`config.mk`:
```
export PLATFORM = ihp-sg13g2
export DESIGN_NAME = quad_reg_unloader
export DESIGN_NICKNAME = d
export VERILOG_FILES = /design/src/rtl/quad_reg_pkg.sv /design/src/rtl/quad_reg_shifter.sv /design/src/rtl/quad_reg_unloader.sv
export SDC_FILE = /design/constraint.sdc
export NUM_CORES = 1
export LEC_CHECK = 0
export ABC_CLOCK_PERIOD_IN_PS = 2200
export BUFFER_PORTS_ARGS = -buffer_cell sg13g2_buf_1
export CAP_MARGIN = 20
export CORE_AREA = 22 22 85 88
export DETAILED_ROUTE_END_ITERATION = 8
export DIE_AREA = 0 0 107 110
export SLEW_MARGIN = 20
export SYNTH_ARGS = -nofsm -noshare
export SYNTH_HDL_FRONTEND = slang
export SYNTH_HIERARCHICAL = 1
export SYNTH_SLANG_ARGS = --single-unit
```
`constraint.sdc`:
```
create_clock -name CP -period 2.2 [get_ports CP]
set_clock_uncertainty 0.05 [all_clocks]
set_input_delay 0.33 -clock CP [delete_from_list [all_inputs] [get_ports CP]]
set_output_delay 0.33 -clock CP [all_outputs]
set_load 0.005 [all_outputs]
```
`src/rtl/quad_reg_pkg.sv`:
```
// Shared types and helpers for the quad register unloader.
package quad_reg_pkg;

  typedef enum logic {ST_IDLE, ST_SHIFT} state_e;

  // Serial line level while no word is being unloaded (bank set state).
  localparam logic SO_IDLE_LVL = 1'b1;

  function automatic int unsigned cnt_width(input int unsigned n);
    return (n < 2) ? 1 : $clog2(n);
  endfunction

endpackage

```
`src/rtl/quad_reg_shifter.sv`:
```
// Loadable shift register with head-bit select; vacated positions fill with the idle level.
module quad_reg_shifter
  import quad_reg_pkg::*;
#(
  parameter int unsigned WIDTH     = 4,
  parameter int unsigned LSB_FIRST = 1
) (
  input  logic             clk,
  input  logic             rst,
  input  logic             load,
  input  logic             shift,
  input  logic [WIDTH-1:0] din,
  output logic             head
);

  logic [WIDTH-1:0] sr_q, sr_d;

  always_comb begin
    sr_d = sr_q;
    if (load) begin
      sr_d = din;
    end else if (shift) begin
      if (LSB_FIRST != 0) sr_d = {SO_IDLE_LVL, sr_q[WIDTH-1:1]};
      else                sr_d = {sr_q[WIDTH-2:0], SO_IDLE_LVL};
    end
  end

  always_ff @(posedge clk) begin
    if (rst) sr_q <= '1;
    else     sr_q <= sr_d;
  end

  assign head = (LSB_FIRST != 0) ? sr_q[0] : sr_q[WIDTH-1];

endmodule

```
`src/rtl/quad_reg_unloader.sv`:
```
// Parallel-to-serial unloader with valid/ready on both sides.
// Define QUAD_REG_UNLOADER_PARITY_EN to append an even-parity beat after the data bits.
module quad_reg_unloader
  import quad_reg_pkg::*;
#(
  parameter int unsigned WIDTH     = 4,
  parameter int unsigned LSB_FIRST = 1
) (
  input  logic             CP,
  input  logic             RST,
  input  logic [WIDTH-1:0] D,
  input  logic             LOAD_VALID,
  output logic             LOAD_READY,
  output logic             SO,
  output logic             SO_VALID,
  input  logic             SO_READY,
  output logic             BUSY,
  output logic             DONE
);

`ifdef QUAD_REG_UNLOADER_PARITY_EN
  localparam int unsigned BEATS = WIDTH + 1;
`else
  localparam int unsigned BEATS = WIDTH;
`endif
  localparam int unsigned CNT_W = cnt_width(BEATS);
  localparam logic [CNT_W-1:0] LAST_CNT = CNT_W'(BEATS - 1);

  state_e           state_q, state_d;
  logic [CNT_W-1:0] cnt_q, cnt_d;
  logic             done_q, done_d;
  logic             sh_load, sh_shift, sh_head;
  logic [BEATS-1:0] sh_din;

`ifdef QUAD_REG_UNLOADER_PARITY_EN
  // Parity sits at the tail end so it leaves after the last data bit.
  logic par;
  assign par    = ^D;
  assign sh_din = (LSB_FIRST != 0) ? {par, D} : {D, par};
`else
  assign sh_din = D;
`endif

  quad_reg_shifter #(
    .WIDTH    (BEATS),
    .LSB_FIRST(LSB_FIRST)
  ) u_shifter (
    .clk  (CP),
    .rst  (RST),
    .load (sh_load),
    .shift(sh_shift),
    .din  (sh_din),
    .head (sh_head)
  );

  always_comb begin
    state_d    = state_q;
    cnt_d      = cnt_q;
    done_d     = 1'b0;
    sh_load    = 1'b0;
    sh_shift   = 1'b0;
    LOAD_READY = 1'b0;
    SO_VALID   = 1'b0;
    BUSY       = 1'b0;
    unique case (state_q)
      ST_IDLE: begin
        LOAD_READY = 1'b1;
        if (LOAD_VALID) begin
          sh_load = 1'b1;
          cnt_d   = '0;
          state_d = ST_SHIFT;
        end
      end
      ST_SHIFT: begin
        SO_VALID = 1'b1;
        BUSY     = 1'b1;
        if (SO_READY) begin
          sh_shift = 1'b1;
          cnt_d    = cnt_q + 1'b1;
          if (cnt_q == LAST_CNT) begin
            cnt_d   = '0;
            done_d  = 1'b1;
            state_d = ST_IDLE;
          end
        end
      end
      default: state_d = ST_IDLE;
    endcase
  end

  always_ff @(posedge CP) begin
    if (RST) begin
      state_q <= ST_IDLE;
      cnt_q   <= '0;
      done_q  <= 1'b0;
    end else begin
      state_q <= state_d;
      cnt_q   <= cnt_d;
      done_q  <= done_d;
    end
  end

  assign SO   = (state_q == ST_SHIFT) ? sh_head : SO_IDLE_LVL;
  assign DONE = done_q;

endmodule
```
### Word level (Yosys, flattened, before mapping)

Index checks and enable logic that the tools add are counted.

* word-level logic and storage cells: 30
* latch bits: 0
* memories: 0
* register bits after elaboration: 8
* memory bits (read-only): 0
* bits of input ports: 8
* bits in writable memories: 0

* add/sub/neg operators: 1
* multiply operators: 0
* mux-type cells: 17
* bitwise operators: 2
* reductions and logical operators: 3
* shift operators: 0
* div/mod/pow operators: 0
* equal/unequal tests: 3
* magnitude comparators: 0

Operator list (number)
* $mux W1: 10
* $mux W4: 2
* $mux W2: 3
* $ne A2 B2 Y1 const B: 2
* $pmux W2 S2: 1
* $reduce_or A3 Y1: 1
* $add A2 B1 Y2 const B: 1
* $eq A2 B2 Y1 const B: 1
* $not A1 Y1: 2
* $pmux W1 S2: 1
* $reduce_and A2 Y1: 1
* $reduce_bool A2 Y1: 1

### Longest topological paths before layout

Gate-level depths: netlist of run 1.

* word-level depth: 4
* depth in mapped cells: 4

### Hierarchy

Netlist of run 1, hierarchy kept.

By module, submodules not included
* quad_reg_shifter: times used 1, cells an instance 21, seq. area each 196.0 sq um, area each 366.5 sq um
* quad_reg_unloader: times used 1, cells an instance 23, seq. area each 196.0 sq um, area each 362.9 sq um

### Least setup slack after synthesis of run 1

OpenSTA, ideal clock, no wires.

* path type: input -> register
* start point: input port SO_READY
* end point: register u_shifter.sr_q[2]
* buffers on the path: 0
* required time: 2029 ps
* setup time: 121 ps
* path slack: 1274 ps
* arrival: 756 ps
* stages: 4
* cells stage by stage: and2_2 mux2_1 o21ai_1 nand2_1

* cells in the longest elaborated chain, start to end: 3

Ends and longest elaborated chain
* start, declared: RTL line quad_reg_unloader.sv:16 `input logic SO_READY,`
* $mux W1: RTL line quad_reg_unloader.sv:77 `if (SO_READY) begin`
* $mux W1: RTL line quad_reg_unloader.sv:65 `unique case (state_q)`
* $reduce_bool A2 Y1 (no source line)
* end signal, assigned: RTL line quad_reg_shifter.sv:30 `else sr_q <= sr_d;`
* end, declared: RTL line quad_reg_shifter.sv:16 `logic [WIDTH-1:0] sr_q, sr_d;`

No other way between the ends.
A chain may end at the register's enable or synchronous reset.

### Worst setup path in the final report of run 1

* start point: register state_q
* end point: output port SO

* cells in the longest elaborated chain, start to end: 1

Ends and longest elaborated chain
* start, declared: RTL line quad_reg_unloader.sv:29 `state_e state_q, state_d;`
* start signal, assigned: RTL line quad_reg_unloader.sv:97 `state_q <= state_d;`
* $mux W1: RTL line quad_reg_unloader.sv:103 `assign SO = (state_q == ST_SHIFT) ? sh_head : SO_IDLE_LVL;`
* end, declared: RTL line quad_reg_unloader.sv:14 `output logic SO,`

No other way between the ends.

==> metrics list, run 1 <==
* CP most frequent cell: sg13g2_buf_1
- For this run, global-route usage on Metal4 was measured as 0%.
* Per-cell routed wire length: 21.2 um
- The clock reaches the later pin of the worst-skew pair after 0.15 ns.
* Maximum clock frequency: 953 MHz
- The first detailed-routing pass ran for 4 iterations.
- Gr usage total: 1.89%
- Global routing finished with a remaining overflow of 0.
- For this design the ratio of total power to cell area is 316 nW/um^2.
- 1st-iter DRT viols: 36
- CP endpoint kind: primary output
* Unrepaired setup endpoints after global routing: no
- Sum of negative setup slack: 0 ns
* Area Growth Syn to Fin: 21.6%
- Maximum resistive drop on vdd: 0.449 mV
* Mux cell area share after synthesis: 7.46%
* Library cell contributing the largest single delay on the critical path: sg13g2_dfrbpq_1
* Number of max-fanout violations in the final report: 0
* Number of H-tree levels: 1
* Vias per cell: 5.37
- The die is 107 um wide.
- Cts bufs inserted: 3
- The critical path goes through buf_1, nand2b_1, buf_1.
- Measured slew at the worst slew-check pin: 0.280 ns
- Of the synthesized area, sequential elements account for 53.7%.
* Synthesis-stage register bit count: 8
- The routed design uses 604 um of Metal3 wire.
- Maximum root-to-sink buffer count: 2
* Post-synthesis instance area: 729 um^2
- Fraction of the cycle the final worst path needs: 47.7%
- The number of different library cells used by synthesis comes to 14.
* Layer carrying the most global-route usage: Metal2
* Starting density of the core: 18.1%
- Relative slew slack: 88.8%
* Wire length on Metal4: 90 um
- XOR/XNOR share of the synthesized area: 0%
- Setup violations remaining at the end of the flow were counted as 0.
* Clock Root Buffer: sg13g2_buf_2
* Simple-Gate Fraction of Synth Area: 23.1%
- The die covers 11800 um^2.
* Element type at the critical path start: flip-flop
- Cells with a size suffix above 1 make up 6.15% of the layout.
* Total detailed-routing wirelength: 1.38 mm
* Cells resized by post-CTS repair: 0
- Post-CTS Repair Setup Buffers: 0
- Entering global routing, the biggest net connects 9 pins.
- The first global-routing pass estimated 2.15 mm of wire.
- For this block, wires on Metal2 add up to 680 um.
- Outcome: completed
- Compound-Gate Fraction of Synth Area: 11.2%
- Global placer's final weighted congestion: 0.483
- The path class of the tightest hold or removal check is flip-flop to flip-flop.
* Max-slew violation total from the final report: 0
- Detailed placement ended at an HPWL of 1.18 mm.
- The routed layout has 349 vias.
- The cell count after synthesis came out at 44.
- Counting every sink on the clock net gives 8.
- Crit path largest cell delay: 0.24 ns
- Metal2 usage in global routing: 4.94%
* Number of diodes: 0
- For the worst setup path, the data required time is 1.82 ns.
- STA puts the critical path data arrival time at 0.67 ns.
- The number of global-route vias before repair came to 324.
* Metal3 layer usage reported by global route: 2.83%
* Number of nets in the finished design: 75
- After clock tree synthesis, the clock-pin slew on the worst setup and hold paths is 0.05 ns.
- During placement, the flow inserted port buffers numbering 12.
- The clock period could shrink to 1.05 ns.
- Synth Warn #: 4
* Static leakage power: 197 nW
- By area, the combinational part of the netlist is dominated by simple AND/OR/NAND/NOR gates.
* Number of top-level pins: 13
- Post-cts hold buffer count: 0
- Reg-to-reg setup timing slack: 1.28 ns
* Fin Hold WS: 0.264 ns
- The tool flagged a number of max-cap violations equal to 0.
* Number of nets with antenna violations after detailed routing: 0
- The critical path is of the flip-flop to primary output type.
- For this run, design rule violations remaining after detail routing come to 0.
- The number of endpoints with negative hold slack in the final report was 0.
- In this run the vertical extent of the chip is 110 um.
* Tap cell count: 0
- Each instance of the synthesized netlist takes up on average 16.6 um^2.
- The initialized floorplan defines 17 standard-cell rows.
- In this run the worst path has a maximum fanout of 6.
- Clock tree from TritonCTS: built
- The number of antenna violations at the first check in global routing is 0.
- Placeable core region: 4040 um^2
## cells in the final DEF, fill, tap and decap left out, drive strengths merged
master,count
and2,1
nand2b,5
o21ai,6
tiehi,8
mux2,3
nor2,1
inv,2
a21oi,3
nand2,4
nor2b,4
dfrbpq,8
and3,1
nor3,3
buf,16
## path summary, 6_finish.rpt
check | start | end | cells after the start
setup / recovery | state_q | SO | 3
hold reg to reg | cnt_q[1] | cnt_q[1] | 2
hold / removal | cnt_q[1] | cnt_q[1] | 2
setup reg to reg | state_q | u_shifter/sr_q[0] | 4
## Yosys cell counts
cell             count  area (um^2)
sg13g2_nor3_1        3         27.2
sg13g2_o21ai_1       6         54.4
sg13g2_and2_2        1         10.9
sg13g2_nand2b_1      5         45.4
sg13g2_inv_1         2         10.9
sg13g2_nand2_1       4         29.0
sg13g2_tiehi         2         14.5
sg13g2_nor2_1        1         7.26
sg13g2_and3_1        1         12.7
sg13g2_a21oi_1       3         27.2
sg13g2_dfrbpq_1      8          392
sg13g2_nor2b_1       4         36.3
sg13g2_mux2_1        3         54.4
sg13g2_buf_1         1         7.26
## critical path: cells and delay by family (launching register included)
kind	cells	cell delay (ns)
buf+inv	2	0.22
simple gates	1	0.07
flops	1	0.24
## flip-flops by register name (all words and copies together), names as in the netlist
| register | count |
|---|---|
| cnt_q | 2 |
| DONE | 1 |
| state_q | 1 |
| u_shifter/sr_q | 4 |
## through the flow
stage	setup WS, ns	cells	area, um^2	util [%]	total power (W)
after CTS	1.12	65	887	22.0	0.000284
after detailed placement	1.11	62	860	21.3	0.000226
after floorplan	1.27	50	773	-	0.000216
after global routing	1.06	65	887	22.0	0.000294
after global placement	1.12	62	860	21.3	0.000225
final	1.15	65	887	22.0	0.000280
## routing by layer
layer / part of all wire, % / up-vias
Metal1: - / 185
Metal2: 49 / 146
Metal3: 44 / 18
Metal4: 6.5 / 0
Metal5: 0 / -
## cells by family after synthesis
kind of cell	count (synthesis)
AND/OR/NAND/NOR	19
multiplexers	3
other	2
AO/OA/AOI/OAI	9
flip-flops	8
buffers and inverters	3
## cell type report
class	instances	area, um^2
inverters	2	10.9
tie cells	8	58.1
repair buffers	13	94.3
fillers	302	3150
multi-input cells	31	305
clock buffers	3	27.2
flip-flops and latches	8	392
## where the power goes
| part | total, W | internal, W | switching (W) |
|---|---|---|---|
| Clock | 0.0000568 | 0.0000269 | 0.0000297 |
| Combinational | 0.0000247 | 0.0000120 | 0.0000127 |
| Sequential | 0.000199 | 0.000196 | 0.00000304 |
| Total | 0.000280 | 0.000235 | 0.0000454 |
(Power assumes the default switching activity.)
==> run 2: changes to the inputs <==
ABC_CLOCK_PERIOD_IN_PS = 1000   (was 2200)
clock period = 1 ns   (was 2.2 ns; I/O delays follow)
==> run 2 against run 1 <==
Against the previous run:
- register-to-register slack got worse by 1.2 ns
- combinational power grew 120%
- sequential power up 120%
- final area increased by 0.82%
- global-route usage is 0.072 points higher
- critical endpoint is now u_shifter/sr_q[2]
- largest power group unchanged
==> metrics list, run 2 (same netlist as run 1, synthesis figures left out) <==
- The number of antenna violations at the first check in global routing was 0.
- Leaving out fill and tap cells, the most frequent cells in the layout are sg13g2_buf_1 (14), sg13g2_dfrbpq_1 (8), sg13g2_tiehi (8), sg13g2_o21ai_1 (6), sg13g2_nand2b_1 (5).
- Number of filler instances in the final layout: 307
- Placeable core region: 4040 um^2
* Commonest non-fill, non-tap cell in the layout: sg13g2_buf_1
- Unrepaired setup endpoints after global routing: no
* Relative slew slack: 94.4%
* Clock sink count: 8
- Wire length on Metal4: 57 um
- For the worst setup path, the data arrival time is 0.90 ns.
- The number of global-route vias before repair came to 305.
- Crit path largest cell delay: 0.24 ns
- The worst setup path is captured at a flip-flop.
* Kind of cell adding the most delay to the critical path: flip-flops
- After detailed routing, the number of remaining DRC violations is 0.
- Proportion of power drawn by flip-flops and latches: 70.5%
- In this run, post-CTS repair resized a total of 0 instances.
- Register clock-pin slew on the reported worst setup and hold paths: 0.05 ns
- HP Class: primary input to flip-flop
- Buffers inserted during clock tree synthesis total 3.
- TritonCTS built the clock tree.
* Length of routed wiring on Metal2: 744 um
* Fraction of layout instances using a drive strength above 1: 6.06%
* Number of hold-slack violations in the final timing report: 0
- The HPWL after detailed placement is 1.18 mm.
- Die outline width: 107 um
- At the later pin of the worst-skew pair, clock insertion delay measures 0.15 ns.
* FF-to-FF Start: state_q
* Max-cap violations: 0
* Internal power consumption: 0.000517 W
- Area Growth Syn to Fin: 22.6%
- Global route total overflow: 0
- The number of pins exceeding their max-slew limit in the final report came to 0.
- In this run the remaining antenna-violating nets after routing total 0.
- Gr usage total: 1.96%
- Per-cell routed wire length: 21.2 um
* Maximum resistive drop on vdd: 1.64 mV
- The flow ran to the end, and the final reports show no timing, DRC or antenna violations.
* Vias: 331
* Data required time of the worst path: 0.99 ns
* 1st-iter DRT viols: 21
- Post-CTS Repair Setup Buffers: 0
- Element type at the critical path start: flip-flop
* Count of final setup violators: 0
* Initial DRT Pass Iterations: 4
* Number of port buffers: 12
- Switching component of the power: 0.000104 W
- Once the floorplan was initialized, standard cells occupied 18.1% of the core.
- Overall power consumption after layout is estimated at 0.000621 W.
- In this run the count of I/O pins placed on the die edge is 13.
- Setup total negative slack on the finished layout was measured at 0 ns.
* Number of nets in the finished design: 76
- Measured slew at the worst slew-check pin: 0.140 ns
- Maximum clock frequency: 1100 MHz
* Number of H-tree levels: 1
- For this design the static power due to leakage is 195 nW.
- Number of diodes: 0
- Entering global routing, the biggest net connects 9 pins.
- The worst setup path is of the flip-flop to flip-flop kind.
* Library cell contributing the largest single delay on the critical path: sg13g2_dfrbpq_1
- The clock passes through at most 2 buffers.
* Part of the total power dissipated in combinational logic: 8.8%
- After layout, the worst path uses 91.3% of the clock period.
- Hold path start: RST
* Vias per cell: 5.02
* Registers with the most flip-flops: u_shifter/sr_q x4, cnt_q x2
- Global placer's final weighted congestion: 0.485
* Share of total power in the clock network: 20.8%
- Die Y-Extent: 110 um
* Number of max-fanout violations in the final report: 0
- Post-cts hold buffer count: 0
* Total length of routed Metal3 wires: 598 um
* Clock Root Buffer: sg13g2_buf_2
- The register with the most flip-flops in the layout has 4 of them.
* Floorplan die area: 11800 um^2
* Start point of the critical path: state_q
- Reg with most FFs: u_shifter/sr_q
* Wire length of the first global-routing pass: 2.16 mm
- The floorplan has 17 rows.
- For this floorplan the total number of well-tap instances is 0.
- Wires add up to 1.40 mm.
- Together, buffers and inverters on the worst path number 0.
* Maximum net fanout on the critical path: 7
- Net switching is 16.7% of the power.
- Subtracting the final worst setup slack from the clock period gives 0.913 ns.
* Total power divided by cell area: 694 nW/um^2
* Worst-path cell chain: and2_2, mux2_1, o21ai_1, nand2_1
## run 2: changes by cell type in the layout (fill, tap and decap cells not counted), sizes merged
cell	previous run	this run
buf	16	17
## run 2: power by group through the flow
stage / clock network [W] / registers [W] / logic (W)
floorplan: 0 / 0.000442 / 0.0000347
global placement: 0 / 0.000442 / 0.0000538
detailed placement: 0 / 0.000443 / 0.0000549
CTS: 0.000136 / 0.000437 / 0.0000550
global route: 0.000146 / 0.000438 / 0.0000628
finish: 0.000129 / 0.000437 / 0.0000545
## run 2: stage by stage
step / utilization (%) / hold slack [ns] / setup slack (ns) / area (um^2) / instances
floorplan: - / 0.153 / 0.118 / 773 / 50
global placement: 21.5 / 0.248 / 0.133 / 867 / 63
detailed placement: 21.5 / 0.256 / 0.103 / 867 / 63
CTS: 22.1 / 0.114 / 0.0877 / 894 / 66
global route: 22.1 / 0.128 / 0.0357 / 894 / 66
finish: 22.1 / 0.123 / 0.0874 / 894 / 66
## run 2: routing by layer
metal | GRT usage (%) | vias up | share of wire, %
Metal5 | 0 | - | 0
Metal4 | 0 | 0 | 4.1
Metal3 | 2.83 | 13 | 43
Metal2 | 5.27 | 131 | 53
Metal1 | - | 187 | -
## run 2: final timing paths
path / slack, ns / depth (start not counted) / endpoint
min: 0.12 / 2 / DONE
max: 0.09 / 4 / u_shifter/sr_q[2]
min reg2reg: 0.27 / 2 / cnt_q[1]
max reg2reg: 0.09 / 4 / u_shifter/sr_q[2]
## run 2: final cells by class
class / instances / area (um^2) / share of cell area, %
clock buffer: 3 / 27.2 / 3.04
tie: 8 / 58.1 / 6.49
inverter: 2 / 10.9 / 1.22
timing repair buffer: 14 / 102 / 11.4
multi-input combinational: 31 / 305 / 34.1
sequential: 8 / 392 / 43.8
==> run 3: changes to the inputs <==
ABC_CLOCK_PERIOD_IN_PS = default   (was 1000)
MAX_ROUTING_LAYER = Metal4   (was default)
PLACE_DENSITY_LB_ADDON = 0.2   (was default)
==> run 3 against run 2 <==
Against the previous run:
- clock power barely moved
- count of clock-buffer cells in the layout did not move
- hold slack improved by 0.0028 ns
- critical path type unchanged
==> metrics list, run 3 (same netlist as run 1, synthesis figures left out) <==
- Outcome: completed
- Number of cells on the worst hold path: 2
* Largest net degree at the start of global routing: 9
- Post-cts hold buffer count: 0
- Number of antenna violations at the first check in global routing: 0
- The routed design has 1.35 mm of wire.
- Once the floorplan was initialized, standard cells occupied 18.1% of the core.
* Cells resized by post-CTS repair: 0
- Number of diodes: 0
* Area Growth Syn to Fin: 23.1%
- CP endpoint kind: flip-flop
* Final cell utilization of the core: 22.2%
- Number of nets with antenna violations after detailed routing: 0
- Number of filler instances in the final layout: 297
- Before antenna repair, the detailed router went through 2 iterations.
- Counting I/O delays and the setup requirement, the final critical path takes 0.892 ns.
- In the detailed route, the total length drawn on Metal4 is 0 um.
- For the worst-skew pair, the clock arrives at the later sink with an insertion delay of 0.15 ns.
- Measured along the x axis, the die boundary spans 107 um.
* Clock tree from TritonCTS: built
- The first global-routing pass estimated 2.14 mm of wire.
* Maximum root-to-sink buffer count: 2
- Placeable core region: 4040 um^2
- Placed wire-length estimate: 1.08 mm
- The first routing iteration left 8 violations.
- Max-slew violation total from the final report: 0
* Global placer's final weighted congestion: 0.562
- The cell sitting at the root of the clock tree is a sg13g2_buf_2.
* Reg with most FFs: u_shifter/sr_q
* Gr usage total: 2.55%
- Number of top-level pins: 13
* Total power divided by cell area: 695 nW/um^2
- The number of global-route vias before repair came to 348.
- After floorplanning, the core was divided into 17 placement rows.
- At the pin with the least slew margin, the transition time is 0.0982 ns.
* Tap cell count: 0
- Number of cells after detailed placement: 63
* Sum of negative setup slack: 0 ns
- In the layout the commonest cells are sg13g2_buf_1 (12), sg13g2_dfrbpq_1 (8), sg13g2_tiehi (8), sg13g2_o21ai_1 (6).
- Library cell contributing the largest single delay on the critical path: sg13g2_dfrbpq_1
* Data required time of the worst path: 0.99 ns
- Per-cell routed wire length: 20.4 um
* Number of max-fanout violations in the final report: 0
- Register clock-pin slew on the reported worst setup and hold paths: 0.05 ns
- Post-CTS Repair Setup Buffers: 0
* HP Class: primary input to flip-flop
* Commonest non-fill, non-tap cell in the layout: sg13g2_buf_1
- STA puts the critical path data arrival time at 0.88 ns.
- Registers with the most flip-flops: u_shifter/sr_q x4, cnt_q x2
* CP bufs+invs: 0
* Worst-path cell chain: and2_2, mux2_1, o21ai_1, nand2_1
- Maximum resistive drop on vdd: 1.01 mV
- Measured in cells, the most critical reg-to-reg path has a length of 4.
* Final non-filler cell total: 66
- Hold path start: RST
- Die Y-Extent: 110 um
* Relative slew slack: 96.1%
- Reg-to-reg setup timing slack: 0.11 ns
- Crit path largest cell delay: 0.23 ns
- Setup repair after global routing left no endpoint under its margin.
- The routed layout has 316 vias.
- Max-cap violations: 0
- Dividing the detail-routed via count by the number of cells gives 4.79.
- In this run the critical register-to-register path is launched from state_q.
* Critical path class: flip-flop to flip-flop
- Power comes to 0.000624 W.
* Max FFs per register: 4
- The path with the worst hold slack has its endpoint at DONE.
* Maximum clock frequency: 1120 MHz
- For this run the aggregate overflow at the end of global routing stands at 0.
- After the last flow step, the layout net total stands at 76.
- Element type at the critical path start: flip-flop
* Length of routed wiring on Metal2: 763 um
- In this run the tool buffered the top-level ports with 12 buffer cells.
- Fraction of the cycle the final worst path needs: 89.2%
- Number of hold-slack violations in the final timing report: 0
- Clock sink count: 8
- Cells with a size suffix above 1 make up 9.09% of the layout.
* Reg2reg end: u_shifter/sr_q[1]
* Static leakage power: 197 nW
* Count of final setup violators: 0
* Number of H-tree levels: 1
- Grouping stages by cell kind, the critical path spends the most delay in simple AND/OR/NAND/NOR gates.
- Floorplan die area: 11800 um^2
- The number of clock buffers added by TritonCTS is 3.
* Maximum net fanout on the critical path: 7
- Total length of routed Metal3 wires: 581 um
- Remaining DRCs: 0
run 3: changes by cell type in the layout (fill, tap and decap cells not counted):
cell          delta
sg13g2_buf_2     +2
sg13g2_buf_1     -2
run 3: per-layer routing:
layer / global-route usage (%) / vias to the layer above / share of wire [%]
Metal4: 0 / 0 / 0
Metal5: - / - / 0
Metal3: 2.71 / 2 / 43
Metal2: 4.90 / 126 / 57
Metal1: - / 188 / -
run 3: stage by stage:
stage	setup WS, ns	instance area [um^2]	hold slack [ns]
2_1_floorplan	0.118	773	0.153
3_3_place_gp	0.123	871	0.268
3_5_place_dp	0.111	871	0.255
4_1_cts	0.0972	898	0.122
5_1_grt	0.00138	898	0.122
6_report	0.108	898	0.125
run 3: cell type report:
type	count	area, um^2	area share (%)
sequential	8	392	43.6
multi-input combinational	31	305	33.9
timing repair buffer	14	105	11.7
tie	8	58.1	6.46
clock buffer	3	27.2	3.03
inverter	2	10.9	1.21
run 3: worst max-delay path by stage:
| stage | slack [ns] | start | cells after the start | to |
|---|---|---|---|---|
| after floorplan | 0.12 | state_q | 4 | u_shifter/sr_q[2] |
| after global placement | 0.12 | state_q | 5 | u_shifter/sr_q[3] |
| after detailed placement | 0.11 | state_q | 5 | u_shifter/sr_q[3] |
| after CTS | 0.1 | state_q | 5 | u_shifter/sr_q[3] |
| after global routing | 0.001 | state_q | 6 | u_shifter/sr_q[0] |
| final | 0.11 | state_q | 4 | u_shifter/sr_q[1] |
run 3: worst register-to-register path, stage delays in order (launching register included):
cell	delay, ns
sg13g2_dfrbpq_1	0.23
sg13g2_and2_2	0.18
sg13g2_mux2_1	0.18
sg13g2_o21ai_1	0.08
sg13g2_nand2_1	0.06
run 3: power breakdown:
part           total [W]  switching, W  internal, W
registers       0.000436    0.00000643     0.000430
clock network   0.000132     0.0000724    0.0000595
logic          0.0000560     0.0000277    0.0000283
total           0.000624      0.000107     0.000518
